### src/rtl/cp0_redirect_ctrl.sv
// CP0 event consumer: flushes the pipeline, then redirects IF to the
// exception vector or EPC and masks further events until the drain ends.
module cp0_redirect_ctrl #(
  parameter logic [31:0] EXC_VECTOR   = 32'hBFC00380,
  parameter int unsigned DRAIN_CYCLES = 4,
  parameter int unsigned CNT_W        = 16
) (
  input  logic             clk,
  input  logic             resetn,
  input  logic             Exception,
  input  logic             Interrupt,
  input  logic             ERET,
  input  logic [31:0]      CP0_EPC,
  input  logic             redirect_ready,
  output logic             flush,
  output logic             redirect_valid,
  output logic [31:0]      redirect_pc,
  output logic             busy,
  output logic [CNT_W-1:0] exc_count,
  output logic [CNT_W-1:0] eret_count
);

  localparam int unsigned DW =
    (DRAIN_CYCLES > 0) ? $clog2(DRAIN_CYCLES + 1) : 1;

  typedef enum logic [1:0] {
    IDLE,
    REDIR,
    DRAIN
  } state_e;

  state_e           state_q;
  logic [DW-1:0]    drain_q;
  logic             flush_q;
  logic             valid_q;
  logic [31:0]      pc_q;
  logic             busy_q;
  logic [CNT_W-1:0] exc_cnt_q;
  logic [CNT_W-1:0] eret_cnt_q;

  logic exc_ev;
  logic any_ev;

  assign exc_ev = Exception | Interrupt;
  assign any_ev = exc_ev | ERET;

  always_ff @(posedge clk or negedge resetn) begin
    if (!resetn) begin
      state_q    <= IDLE;
      drain_q    <= '0;
      flush_q    <= 1'b0;
      valid_q    <= 1'b0;
      pc_q       <= '0;
      busy_q     <= 1'b0;
      exc_cnt_q  <= '0;
      eret_cnt_q <= '0;
    end else begin
      flush_q <= 1'b0;
      unique case (state_q)
        IDLE: begin
          if (any_ev) begin
            state_q <= REDIR;
            flush_q <= 1'b1;
            valid_q <= 1'b1;
            busy_q  <= 1'b1;
            if (exc_ev) begin
              pc_q <= EXC_VECTOR;
              if (exc_cnt_q != '1)
                exc_cnt_q <= exc_cnt_q + CNT_W'(1);
            end else begin
              pc_q <= CP0_EPC;
              if (eret_cnt_q != '1)
                eret_cnt_q <= eret_cnt_q + CNT_W'(1);
            end
          end
        end
        REDIR: begin
          if (redirect_ready) begin
            valid_q <= 1'b0;
            if (DRAIN_CYCLES == 0) begin
              state_q <= IDLE;
              busy_q  <= 1'b0;
            end else begin
              state_q <= DRAIN;
              drain_q <= DW'(DRAIN_CYCLES);
            end
          end
        end
        DRAIN: begin
          // the edge that brings the counter to zero is the last masked edge
          if (drain_q <= DW'(1)) begin
            drain_q <= '0;
            state_q <= IDLE;
            busy_q  <= 1'b0;
          end else begin
            drain_q <= drain_q - DW'(1);
          end
        end
        default: begin
          state_q <= IDLE;
          valid_q <= 1'b0;
          busy_q  <= 1'b0;
        end
      endcase
    end
  end

  assign flush          = flush_q;
  assign redirect_valid = valid_q;
  assign redirect_pc    = pc_q;
  assign busy           = busy_q;
  assign exc_count      = exc_cnt_q;
  assign eret_count     = eret_cnt_q;

endmodule

### config.mk
export PLATFORM = ihp-sg13g2
export DESIGN_NAME = cp0_redirect_ctrl
export DESIGN_NICKNAME = d
export VERILOG_FILES = /design/src/rtl/cp0_redirect_ctrl.sv
export SDC_FILE = /design/constraint.sdc
export NUM_CORES = 1
export LEC_CHECK = 0
export ABC_AREA = 1
export BUFFER_PORTS_ARGS = -buffer_cell sg13g2_buf_2
export CAP_MARGIN = 5
export CORE_MARGIN = 20
export CORE_UTILIZATION = 30
export DETAILED_ROUTE_END_ITERATION = 8
export PLACE_DENSITY = 0.57
export SLEW_MARGIN = 0
export SYNTH_ARGS = -nofsm -noshare
export SYNTH_HDL_FRONTEND = slang
export SYNTH_SLANG_ARGS = --single-unit
### constraint.sdc
create_clock -name clk -period 3.6 [get_ports clk]
set_input_delay 0.18 -clock clk [delete_from_list [all_inputs] [get_ports clk]]
set_output_delay 0.18 -clock clk [all_outputs]
set_load 0.005 [all_outputs]
Word-level counts from Yosys, hierarchy flattened
Index checks and enable logic that the tools add are counted.
{ "totals": {"output_inout_bits": 67, "ff_bits": 72, "inputBits": 38} }
{ "op_classes": {"order_cmp": 1, "addsub": 3, "mux": 15, "eq_ne": 7, "n_reduce_logical": 9, "bitwise_logic": 5} }
{ "op_table": {"columns": ["operator", "n"], "rows": [
  ["16-bit by 1-bit adder with 16-bit output (second input constant)", 2],
  ["32-bit two-way mux", 1],
  ["16-bit inequality test (second input constant)", 2],
  ["3-bit AND reduction", 3],
  ["4-bit AND reduction", 2],
  ["2-bit two-way mux", 3],
  ["3-bit two-way mux", 2],
  ["2-bit inequality test (second input constant)", 3],
  ["1-bit case mux with 3 select lines", 2],
  ["2-bit case mux with 3 select lines", 1],
  ["3-bit case mux with 2 select lines", 1],
  ["1-bit two-way mux", 5],
  ["2-bit AND reduction", 2],
  ["3-bit by 1-bit <= comparator with 1-bit output (second input constant)", 1],
  ["1-bit NOT", 3],
  ["3-bit by 1-bit subtractor with 3-bit output (second input constant)", 1],
  ["2-bit by 1-bit == test with 1-bit output (second input constant)", 1],
  ["2-bit == test (second input constant)", 1],
  ["2-bit logical NOT", 1],
  ["1-bit bitwise OR", 2],
  ["2-bit nonzero test", 1]
]} }

Depth between registers and ports, before layout
Gate-level depths: netlist of the first run.
{ "logic_depth": {"depth_word": 4, "depth_mapped": 11} }

Worst setup path before layout of the first run
OpenSTA, ideal clock, no wires.
{ "synth_path": {"path_type": "register to register", "from": "reg exc_cnt_q[0] (netlist: exc_count[0])", "to": "reg exc_cnt_q[9] (netlist: exc_count[9])", "path_slack_ns": 1.988, "required_ns": 3.480, "synth_period_minus_slack_ns": 1.612, "arrival_ns": 1.493, "stages_incl_launch_ff": 11, "path_buffers": 1, "cell_sequence": "dfrbpq_1 > nand2_2 > nor3_2 > nand4_1 > nor3_2 > nand4_1 > nor3_2 > nand3_1 > buf_4 > nand3_1 > nand2_1"} }
{ "synth_via": {"elab_chain_cells": 2, "word_cells_on_any_way": 3, "classes_between": "add/sub (1); eq/ne (1); reduce/logical (1)"} }
{ "synth_rtl": {"columns": ["element", "line", "text"], "rows": [
  ["from (decl)", "38", "logic [CNT_W-1:0] exc_cnt_q;"],
  ["from (signal assigned)", "69", "exc_cnt_q <= exc_cnt_q + CNT_W'(1);"],
  ["branches (longest 2 deep; another with 16-bit by 1-bit adder with 16-bit output)", null, null]
]} }
Several ways; the timed one is not identified.
A chain may end at the register's enable or synchronous reset.

Worst setup path in the final report of the first run
{ "layout_path": {"from": "reg exc_cnt_q[0] (netlist: exc_count[0])", "to": "reg exc_cnt_q[0] (netlist: exc_count[0])"} }
The elaborated chain is that of the path after synthesis.

==> results.cfg, run 1 <==
[synthesis]
post_synth_instance_area_um2 = 5910
yosys.area.top_type_share = 0.597
synth_cell_types = 22
dominant_combinational_cell_family_by_area_after_synthesis = simple AND/OR/NAND/NOR gates
synth.top_cells.by_count = 74 x sg13g2_inv_1, 72 x sg13g2_dfrbpq_1, 45 x sg13g2_nand2_1, 35 x sg13g2_nand3_1, 27 x sg13g2_o21ai_1
syn_inst = 358
yosys-mux-area-fraction = 0
yosys.area_share.simple = 0.185
post_synthesis_compound_gate_area_fraction = 0.0853
number_of_synthesized_register_bits = 72
synth.top_cells.by_area = sg13g2_dfrbpq_1 60%, sg13g2_inv_1 6.8%, sg13g2_nand2_1 5.5%
synth_area_per_cell_um2 = 16.5
yosys_most_used_dff = sg13g2_dfrbpq_1
syn_nets = 396
yosys_top_cell_by_area = sg13g2_dfrbpq_1
synth.yosys.warnings = 1
yosys.area_share.xor_xnor = 0.0442
yosysSeqAreaShare = 0.597
post-synth-top-count-cell = sg13g2_inv_1

[cells_and_area]
finish.net_count = 532
flow.area_growth_from_synthesis_pct = 30.6
filler_cell_count = 1217
drive_above_1_share = 0.250
n_antenna_cell = 0

[cts]
ctsResizeCount = 0
postCtsSetupBuffers = 0
tritoncts = built
cts.path.max_buffers = 2
clock_sink_count = 72
clockRootBuffer = sg13g2_buf_8
cts_max_level = 4
insertion_delay_ns = 0.30
cts_inserted_buffers = 17
cts.reportedPaths.clkPinSlew_ns = 0.03

[run]
number_of_max_cap_violations = 0

[routing]
post-route-drc-count = 0
post_drt_wl_per_cell_um = 25.4
drtPass1Iterations = 5
detail-route-antenna-nets = 0
drt-vias-per-instance = 5.38
postRouteWirelength_mm = 12.7
drtIter0Drc = 118
vias_after_detailed_routing = 2691

[place]
place_worst_setup_slack_ns = 1.59
io_buffer_count = 104
routabilityCongestion = 0.543
dp_hpwl_mm = 9.96

[timing]
number_of_failing_hold_endpoints_at_the_final_stage = 0
final.setup_skew_ns = 0.0196
tightest_slew_ns = 0.410
slew-limit-headroom = 0.836
setup_viol = 0
max_fanout_violation_count = 1
finalWorstSetupSlack_ns = 1.56
timing.final.crit_period_ns = 2.04
setup_repair_after_global_routing_missed_its_margin = false
finalCritPeriodShare = 0.568
final.setup.tns_ns = 0
report.final.slew_viol_count = 0
max_clock_freq_ghz = 0.489

[grt]
grt_max_degree = 17
antenna_found_initial = 0
gr_ovfl_total = 0
via_count_of_the_first_global_routing_pass = 2947
gr-usage-all-layers = 0.0541
first_pass_grt_wire_length_mm = 19.7

[worst_setup_path]
critical_path.startpoint_type = flop
crit_type = flop to flop
r2r-start = exc_count[0]
crit_fanout = 8
critPathRequiredTime_ns = 3.79
worstSetupEndpointType = flop
critical_path_arrival_ns = 2.23
cp-startpoint = exc_count[0]

[power]
finalPower_w = 0.00288
static-leakage-power_nw = 746
power.density_cell_area_nw_per_um2 = 373
max_vdd_drop_v = 0.00309

[floorplan]
floorplan.rows = 36
count_of_boundary_i_o_pins = 105
die-width_um = 180
fp.dieArea_um2 = 32500
tap_cells = 0
chipHeight_um = 180
placeableCoreArea_um2 = 19000
initial_utilization = 0.311

[status]
failed_checks = fanout limit
outcome = finished with violations

[hold_path]
hold_class = input pin to flop
worstHoldStart = CP0_EPC[24]
==> logic make-up after synthesis <==
logic type             Yosys count
AND/OR/NAND/NOR                129
buffers and inverters           86
flip-flops                      72
AO/OA/AOI/OAI                   53
XOR/XNOR                        18
==> registers in the layout (all words and copies together), names as in the netlist <==
name and flops:
eret_count 16, busy 1, exc_count 16, redirect_pc 32
drain_q 3, flush 1, redirect_valid 1, state_q 2
==> repair_timing <==
action / CTS / global route
endpoints found under the setup margin: 0 / 0
endpoints found under the hold margin: 0 / 1
hold buffers: 0 / 1
==> path summary, 6_finish.rpt <==
check / end / slack, ns / cells past startpoint
worst max-delay path: exc_count[0] / 1.56 / 11
worst min-delay path: redirect_pc[24] / 0.05 / 3
worst max register to register: exc_count[0] / 1.56 / 11
worst min register to register: redirect_pc[15] / 0.29 / 2
max in group asynchronous: eret_count[0] / 2.46 / 5
min in group asynchronous: redirect_pc[26] / 0.10 / 1
==> final cells by class <==
| class | instances | area, um2 | area share |
|---|---|---|---|
| clock buffer | 17 | 749 | 0.0972 |
| clock inverter | 8 | 43.5 | 0.00565 |
| inverter | 74 | 403 | 0.0522 |
| multi-input combinational | 200 | 1860 | 0.241 |
| sequential | 72 | 3530 | 0.457 |
| timing repair buffer | 129 | 1130 | 0.147 |
==> placed cells by master, fill, tap and decap left out, types with 7 or more instances in the layout <==
cell type / netlist / routed
sg13g2_buf_2: 1 / 104
sg13g2_inv_1: 74 / 82
sg13g2_dfrbpq_1: 72 / 72
sg13g2_nand2_1: 45 / 45
sg13g2_nand3_1: 35 / 35
sg13g2_o21ai_1: 27 / 27
sg13g2_buf_1: 8 / 24
sg13g2_nor2_1: 18 / 18
sg13g2_buf_16: 0 / 16
sg13g2_a21oi_1: 13 / 13
sg13g2_a22oi_1: 13 / 13
sg13g2_xnor2_1: 12 / 12
sg13g2_nand2b_1: 7 / 7
sg13g2_nor3_1: 7 / 7
sg13g2_nor2b_1: 7 / 7
==> critical path: stages (launching register included) <==
cell             delay [ns]
sg13g2_dfrbpq_1        0.24
sg13g2_nand2_2         0.10
sg13g2_nor3_2          0.17
sg13g2_nand4_1         0.25
sg13g2_nor3_2          0.21
sg13g2_nand3_1         0.18
sg13g2_nor2b_1         0.12
sg13g2_nand4_1         0.13
sg13g2_nand2_1         0.16
sg13g2_buf_1           0.20
sg13g2_nand3_1         0.11
sg13g2_nand2_1         0.05
==> where the power goes <==
| group | total, W | internal (W) | switching [W] |
|---|---|---|---|
| Clock | 0.000946 | 0.000671 | 0.000274 |
| Combinational | 0.000483 | 0.000216 | 0.000267 |
| Sequential | 0.00145 | 0.00137 | 0.0000834 |
==> through the flow <==
stage | area [um2] | std cells | util | hold slack [ns]
after global placement | 6900 | 474 | 0.363 | 0.278
after detailed placement | 6900 | 474 | 0.363 | 0.282
after global routing | 7710 | 500 | 0.406 | 0.00544
after CTS | 7700 | 499 | 0.405 | 0.0319
final | 7710 | 500 | 0.406 | 0.0467
after floorplan | 5910 | 358 | - | 0.274
==> metal layers <==
metal / GRT usage / wire, um / share of wire / vias up
Metal3: 0.0869 / 5710 / 0.45 / 17
Metal1: - / - / - / 1468
Metal2: 0.135 / 6960 / 0.55 / 1206
Metal4: 0 / 46 / 0.0036 / 0
Metal5: 0 / 0 / 0 / -
No activity file was read; power rests on OpenSTA's default activity.
==> run 2: changes to the inputs <==
ABC_AREA = 0   (was 1)
PLACE_DENSITY = 0.59   (was 0.57)
clock period = 1.79 ns   (was 3.6 ns; I/O delays follow)
==> run 2 against run 1 <==
The run still ends with fanout limit unresolved. Non-clock buffer count up 29. Flip-flop and latch count unchanged. Critical path depth fell by 7. Cell area rose by 7.1%. Total power increased by 110%. Largest power group unchanged.
==> results.cfg, run 2 <==
[status]
outcome = finished with violations
failed_checks = fanout limit

[cts]
clock_sink_count = 72
tritoncts = built
cts_inserted_buffers = 17
cts_max_level = 4
postCtsSetupBuffers = 0
insertion_delay_ns = 0.29
ctsResizeCount = 0
postCtsHoldBufs = 22
cts.path.max_buffers = 2
clockRootBuffer = sg13g2_buf_8
cts.reportedPaths.clkPinSlew_ns = 0.03

[power]
p_int_w = 0.00471
share_clk_of_total_power = 0.311
seq_power_share = 0.504
comb_power_share = 0.185
switching_share = 0.232
static-leakage-power_nw = 746
max_vdd_drop_v = 0.00643
power.density_cell_area_nw_per_um2 = 742
p_switching_w = 0.00142

[floorplan]
floorplan.rows = 36
chipHeight_um = 182
tap_cells = 0
fp.dieArea_um2 = 33200
count_of_boundary_i_o_pins = 105
die-width_um = 182
placeableCoreArea_um2 = 19300
initial_utilization = 0.315

[timing]
finalCritPeriodShare = 0.742
setup_viol = 0
finalWorstSetupSlack_ns = 0.463
max_clock_freq_ghz = 0.753
timing.final.crit_period_ns = 1.33
final.setup_skew_ns = 0.00764
setup_repair_after_global_routing_missed_its_margin = false
tightest_slew_ns = 0.424
slew-limit-headroom = 0.831
number_of_failing_hold_endpoints_at_the_final_stage = 0
report.final.slew_viol_count = 0
max_fanout_violation_count = 1
final.setup.tns_ns = 0

[worst_setup_path]
worstSetupEndpointType = flop
crit_type = flop to flop
crit_fanout = 7
critical_path.startpoint_type = flop
critPathRequiredTime_ns = 1.95
critical_path_arrival_ns = 1.49

[routing]
metal3_wire_length_mm = 6.68
drt-vias-per-instance = 5.78
drtPass1Iterations = 4
vias_after_detailed_routing = 2984
metal2Wirelength_mm = 6.73
postRouteWirelength_mm = 13.5
detail-route-antenna-nets = 0
post-route-drc-count = 0
drtIter0Drc = 81
wl_metal4_um = 63
post_drt_wl_per_cell_um = 26.1

[grt]
first_pass_grt_wire_length_mm = 21.1
gr-usage-all-layers = 0.0562
antenna_found_initial = 0
gr_ovfl_total = 0
via_count_of_the_first_global_routing_pass = 3235
grt_max_degree = 17

[place]
io_buffer_count = 104
routabilityCongestion = 0.544
place_worst_setup_slack_ns = 0.440
dp_hpwl_mm = 10.5

[synthesis]
yosys_top_cell_by_area = sg13g2_dfrbpq_1
synth.top_cells.by_count = 72 x sg13g2_dfrbpq_1, 58 x sg13g2_o21ai_1, 44 x sg13g2_inv_1, 35 x sg13g2_nand3_1, 17 x sg13g2_nor2_1
syn_nets = 385
yosysSeqAreaShare = 0.582
post_synthesis_compound_gate_area_fraction = 0.112
yosys.area_share.xor_xnor = 0.0359
yosys-mux-area-fraction = 0.0180
synth.top_cells.by_area = sg13g2_dfrbpq_1 58%, sg13g2_o21ai_1 8.7%, sg13g2_nand3_1 5.2%
synth_cell_types = 28
number_of_synthesized_register_bits = 72
yosys_most_used_dff = sg13g2_dfrbpq_1
dominant_combinational_cell_family_by_area_after_synthesis = simple AND/OR/NAND/NOR gates
post-synth-top-count-cell = sg13g2_dfrbpq_1
yosys.area_share.simple = 0.190
post_synth_instance_area_um2 = 6060
synth.yosys.warnings = 1
syn_inst = 347
yosys.area.top_type_share = 0.582
synth_area_per_cell_um2 = 17.5

[cells_and_area]
flow.area_growth_from_synthesis_pct = 36.3
commonest_cells_after_routing_fill_and_taps_aside = 104 x sg13g2_buf_2, 72 x sg13g2_dfrbpq_1, 58 x sg13g2_o21ai_1, 52 x sg13g2_inv_1, 35 x sg13g2_nand3_1
n_antenna_cell = 0
sequential_cell_area_um2 = 3530
drive_above_1_share = 0.240
filler_cell_count = 1166
final_common_cell = sg13g2_buf_2
finish.net_count = 548
multiInputGateArea_um2 = 2160
number_of_flip_flops_under_the_largest_register_name = 32

[run]
number_of_max_cap_violations = 0

[hold_path]
hold_class = input pin to flop
[run 2: final timing paths]
check,start,slack [ns],cells past startpoint,to
max in group asynchronous,resetn,1.22,3,eret_count[0]
setup reg to reg,exc_count[6],0.46,4,exc_count[3]
setup / recovery,exc_count[6],0.46,4,exc_count[3]
min in group asynchronous,resetn,0.05,1,exc_count[8]
hold reg to reg,exc_count[8],0.29,1,exc_count[8]
hold / removal,CP0_EPC[28],0.02,3,redirect_pc[28]
[run 2: kinds of logic (layout without fill, tap and decap cells)]
kind of cell / after synthesis / in the layout
AOI/OAI and AO/OA: 74 / 74
buffers and inverters: 58 / 227
muxes: 6 / 6
xor gates and xnor gates: 15 / 15
and+or+nand+nor: 122 / 122
DFF: 72 / 72
[run 2: area by class of cell]
| type | count | share of cell area |
|---|---|---|
| Multi-Input combinational cell | 217 | 0.261 |
| Inverter | 44 | 0.0290 |
| Sequential cell | 72 | 0.427 |
| Clock buffer | 17 | 0.0907 |
| Clock inverter | 8 | 0.00527 |
| Timing Repair Buffer | 158 | 0.187 |
[run 2: power groups by stage]
stage                     Combinational, W  Clock [W]  Sequential (W)
after detailed placement           0.00112          0         0.00311
after global placement             0.00110          0         0.00309
final                              0.00113    0.00191         0.00309
after global routing               0.00130    0.00201         0.00313
after floorplan                   0.000588          0         0.00305
after CTS                          0.00116    0.00194         0.00309
[run 2: layer usage]
| metal | global-route usage | up-vias | share of wire |
|---|---|---|---|
| Metal5 | 0 | - | 0 |
| Metal4 | 0 | 0 | 0.0047 |
| Metal3 | 0.101 | 23 | 0.50 |
| Metal2 | 0.126 | 1371 | 0.50 |
| Metal1 | - | 1590 | - |
[run 2: through the flow]
stage	util	area, um2	instances	hold slack (ns)	total power [W]
final	0.429	8260	516	0.0176	0.00613
after global routing	0.429	8260	516	0.00161	0.00644
after CTS	0.428	8240	515	0.000694	0.00619
after detailed placement	0.368	7090	468	0.259	0.00423
after global placement	0.368	7090	468	0.255	0.00420
after floorplan	-	6060	347	0.187	0.00364
[run 2: critical path, stage by stage (launching register included)]
cell             delay [ns]
sg13g2_dfrbpq_1        0.23
sg13g2_nand3_1         0.24
sg13g2_nor3_1          0.41
sg13g2_a21oi_1         0.20
sg13g2_xor2_1          0.13
==> run 3: changes to the inputs <==
PLACE_DENSITY = 0.57   (was 0.59)
clock period = 1.37 ns   (was 1.79 ns; I/O delays follow)
==> run 3 against run 2 <==
The run still ends with fanout limit unresolved. First-iteration DRC count up 130%. Combinational power up 42%. Via count up 3.8%. Critical path type unchanged. Critical endpoint is now exc_count[11].
==> results.cfg, run 3 (synthesis gave the netlist of run 2 again) <==
[floorplan]
chipHeight_um = 182
placeableCoreArea_um2 = 19300
fp.dieArea_um2 = 33200
tap_cells = 0
die-width_um = 182
initial_utilization = 0.315
count_of_boundary_i_o_pins = 105
floorplan.rows = 36

[timing]
number_of_failing_hold_endpoints_at_the_final_stage = 0
finalCritPeriodShare = 0.890
report.final.slew_viol_count = 0
setup_viol = 0
final.setup.tns_ns = 0
max_fanout_violation_count = 1
max_clock_freq_ghz = 0.820
timing.final.crit_period_ns = 1.22
finalWorstSetupSlack_ns = 0.151
final.setup_skew_ns = 0.00539
tightest_slew_ns = 0.443
setup_repair_after_global_routing_missed_its_margin = false
slew-limit-headroom = 0.823

[power]
power.density_cell_area_nw_per_um2 = 948
share_clk_of_total_power = 0.308
static-leakage-power_nw = 734
switching_share = 0.232
seq_power_share = 0.494
comb_power_share = 0.198
p_switching_w = 0.00188
p_int_w = 0.00623
max_vdd_drop_v = 0.0202

[worst_setup_path]
crit_fanout = 6
critical_path.startpoint_type = flop
critPathRequiredTime_ns = 1.53
cp-startpoint = exc_count[0]
r2r-start = exc_count[0]
worst_r2r_path_depth = 4
crit-reg2reg-capture = exc_count[11]
worstSetupEndpointType = flop
cp-endpoint = exc_count[11]
r2r_slack_ns = 0.15
crit_type = flop to flop
critical_path_arrival_ns = 1.38

[routing]
metal2Wirelength_mm = 7.15
wl_metal4_um = 159
metal3_wire_length_mm = 6.68
postRouteWirelength_mm = 14.0
post-route-drc-count = 0
post_drt_wl_per_cell_um = 25.9
drtPass1Iterations = 4
detail-route-antenna-nets = 0
drt-vias-per-instance = 5.74
vias_after_detailed_routing = 3097
drtIter0Drc = 187

[cells_and_area]
n_antenna_cell = 0
drive_above_1_share = 0.243
finish.net_count = 572
flow.area_growth_from_synthesis_pct = 41.0
commonest_cells_after_routing_fill_and_taps_aside = 111 x sg13g2_buf_2, 72 x sg13g2_dfrbpq_1, 58 x sg13g2_o21ai_1, 52 x sg13g2_inv_1, 37 x sg13g2_buf_1
final_common_cell = sg13g2_buf_2
filler_cell_count = 1140
number_of_flip_flops_under_the_largest_register_name = 32

[place]
place_worst_setup_slack_ns = 0.180
dp_hpwl_mm = 10.7
io_buffer_count = 104
routabilityCongestion = 0.538

[cts]
cts_max_level = 4
tritoncts = built
clockRootBuffer = sg13g2_buf_8
ctsResizeCount = 0
cts_inserted_buffers = 17
insertion_delay_ns = 0.29
postCtsHoldBufs = 33
cts.reportedPaths.clkPinSlew_ns = 0.03
clock_sink_count = 72
postCtsSetupBuffers = 0
cts.path.max_buffers = 2

[status]
failed_checks = fanout limit
outcome = finished with violations

[grt]
antenna_found_initial = 0
gr_ovfl_total = 0
via_count_of_the_first_global_routing_pass = 3252
gr-usage-all-layers = 0.0581
grt_max_degree = 17
first_pass_grt_wire_length_mm = 21.7

[hold_path]
hold_class = input pin to flop

[run]
number_of_max_cap_violations = 0
-- run 3: layout make-up --
cell class                 count  area [um2]  area share
sequential                    72        3530       0.413
clock inverter                 8        43.5     0.00509
inverter                      44         240      0.0280
clock buffer                  17         749      0.0877
timing repair buffer         182        1830       0.214
multi-input combinational    217        2160       0.252
-- run 3: layer usage --
layer / share of wire / vias to the layer above / GRT usage
Metal5: 0 / - / 0
Metal4: 0.011 / 0 / 0
Metal2: 0.51 / 1422 / 0.136
Metal3: 0.48 / 41 / 0.100
Metal1: - / 1634 / -
-- run 3: worst min-delay path by stage --
stage                 endpoint  cells past startpoint            from  slack [ns]
6_report         eret_count[0]                      4            ERET         0.1
5_1_grt          eret_count[0]                      4            ERET        0.09
4_1_cts         redirect_valid                      4  redirect_ready        0.03
3_5_place_dp   redirect_pc[12]                      3     CP0_EPC[12]        0.24
3_3_place_gp   redirect_pc[13]                      3     CP0_EPC[13]        0.23
2_1_floorplan             busy                      0          resetn        0.17
-- run 3: power groups by stage --
stage                     Combinational [W]  Clock [W]  Sequential, W
after detailed placement            0.00155          0        0.00403
after global placement              0.00154          0        0.00401
after floorplan                    0.000768          0        0.00399
final                               0.00161    0.00250        0.00400
after CTS                           0.00163    0.00255        0.00401
after global routing                0.00181    0.00262        0.00406
-- run 3: worst max-delay path: stages, from the launching register on --
cell and delay (ns):
sg13g2_dfrbpq_1 0.25, sg13g2_nand4_1 0.20, sg13g2_or4_1 0.29, sg13g2_nor4_1 0.21, sg13g2_xor2_1 0.14
-- run 3: per-stage QoR --
step	power [W]	utilization	cells	area [um2]	hold WS, ns
final	0.00811	0.444	540	8550	0.0983
after global routing	0.00848	0.444	540	8550	0.0872
after CTS	0.00818	0.443	539	8530	0.0251
after detailed placement	0.00558	0.374	481	7200	0.239
after global placement	0.00555	0.374	481	7200	0.234
after floorplan	0.00476	-	347	6060	0.166
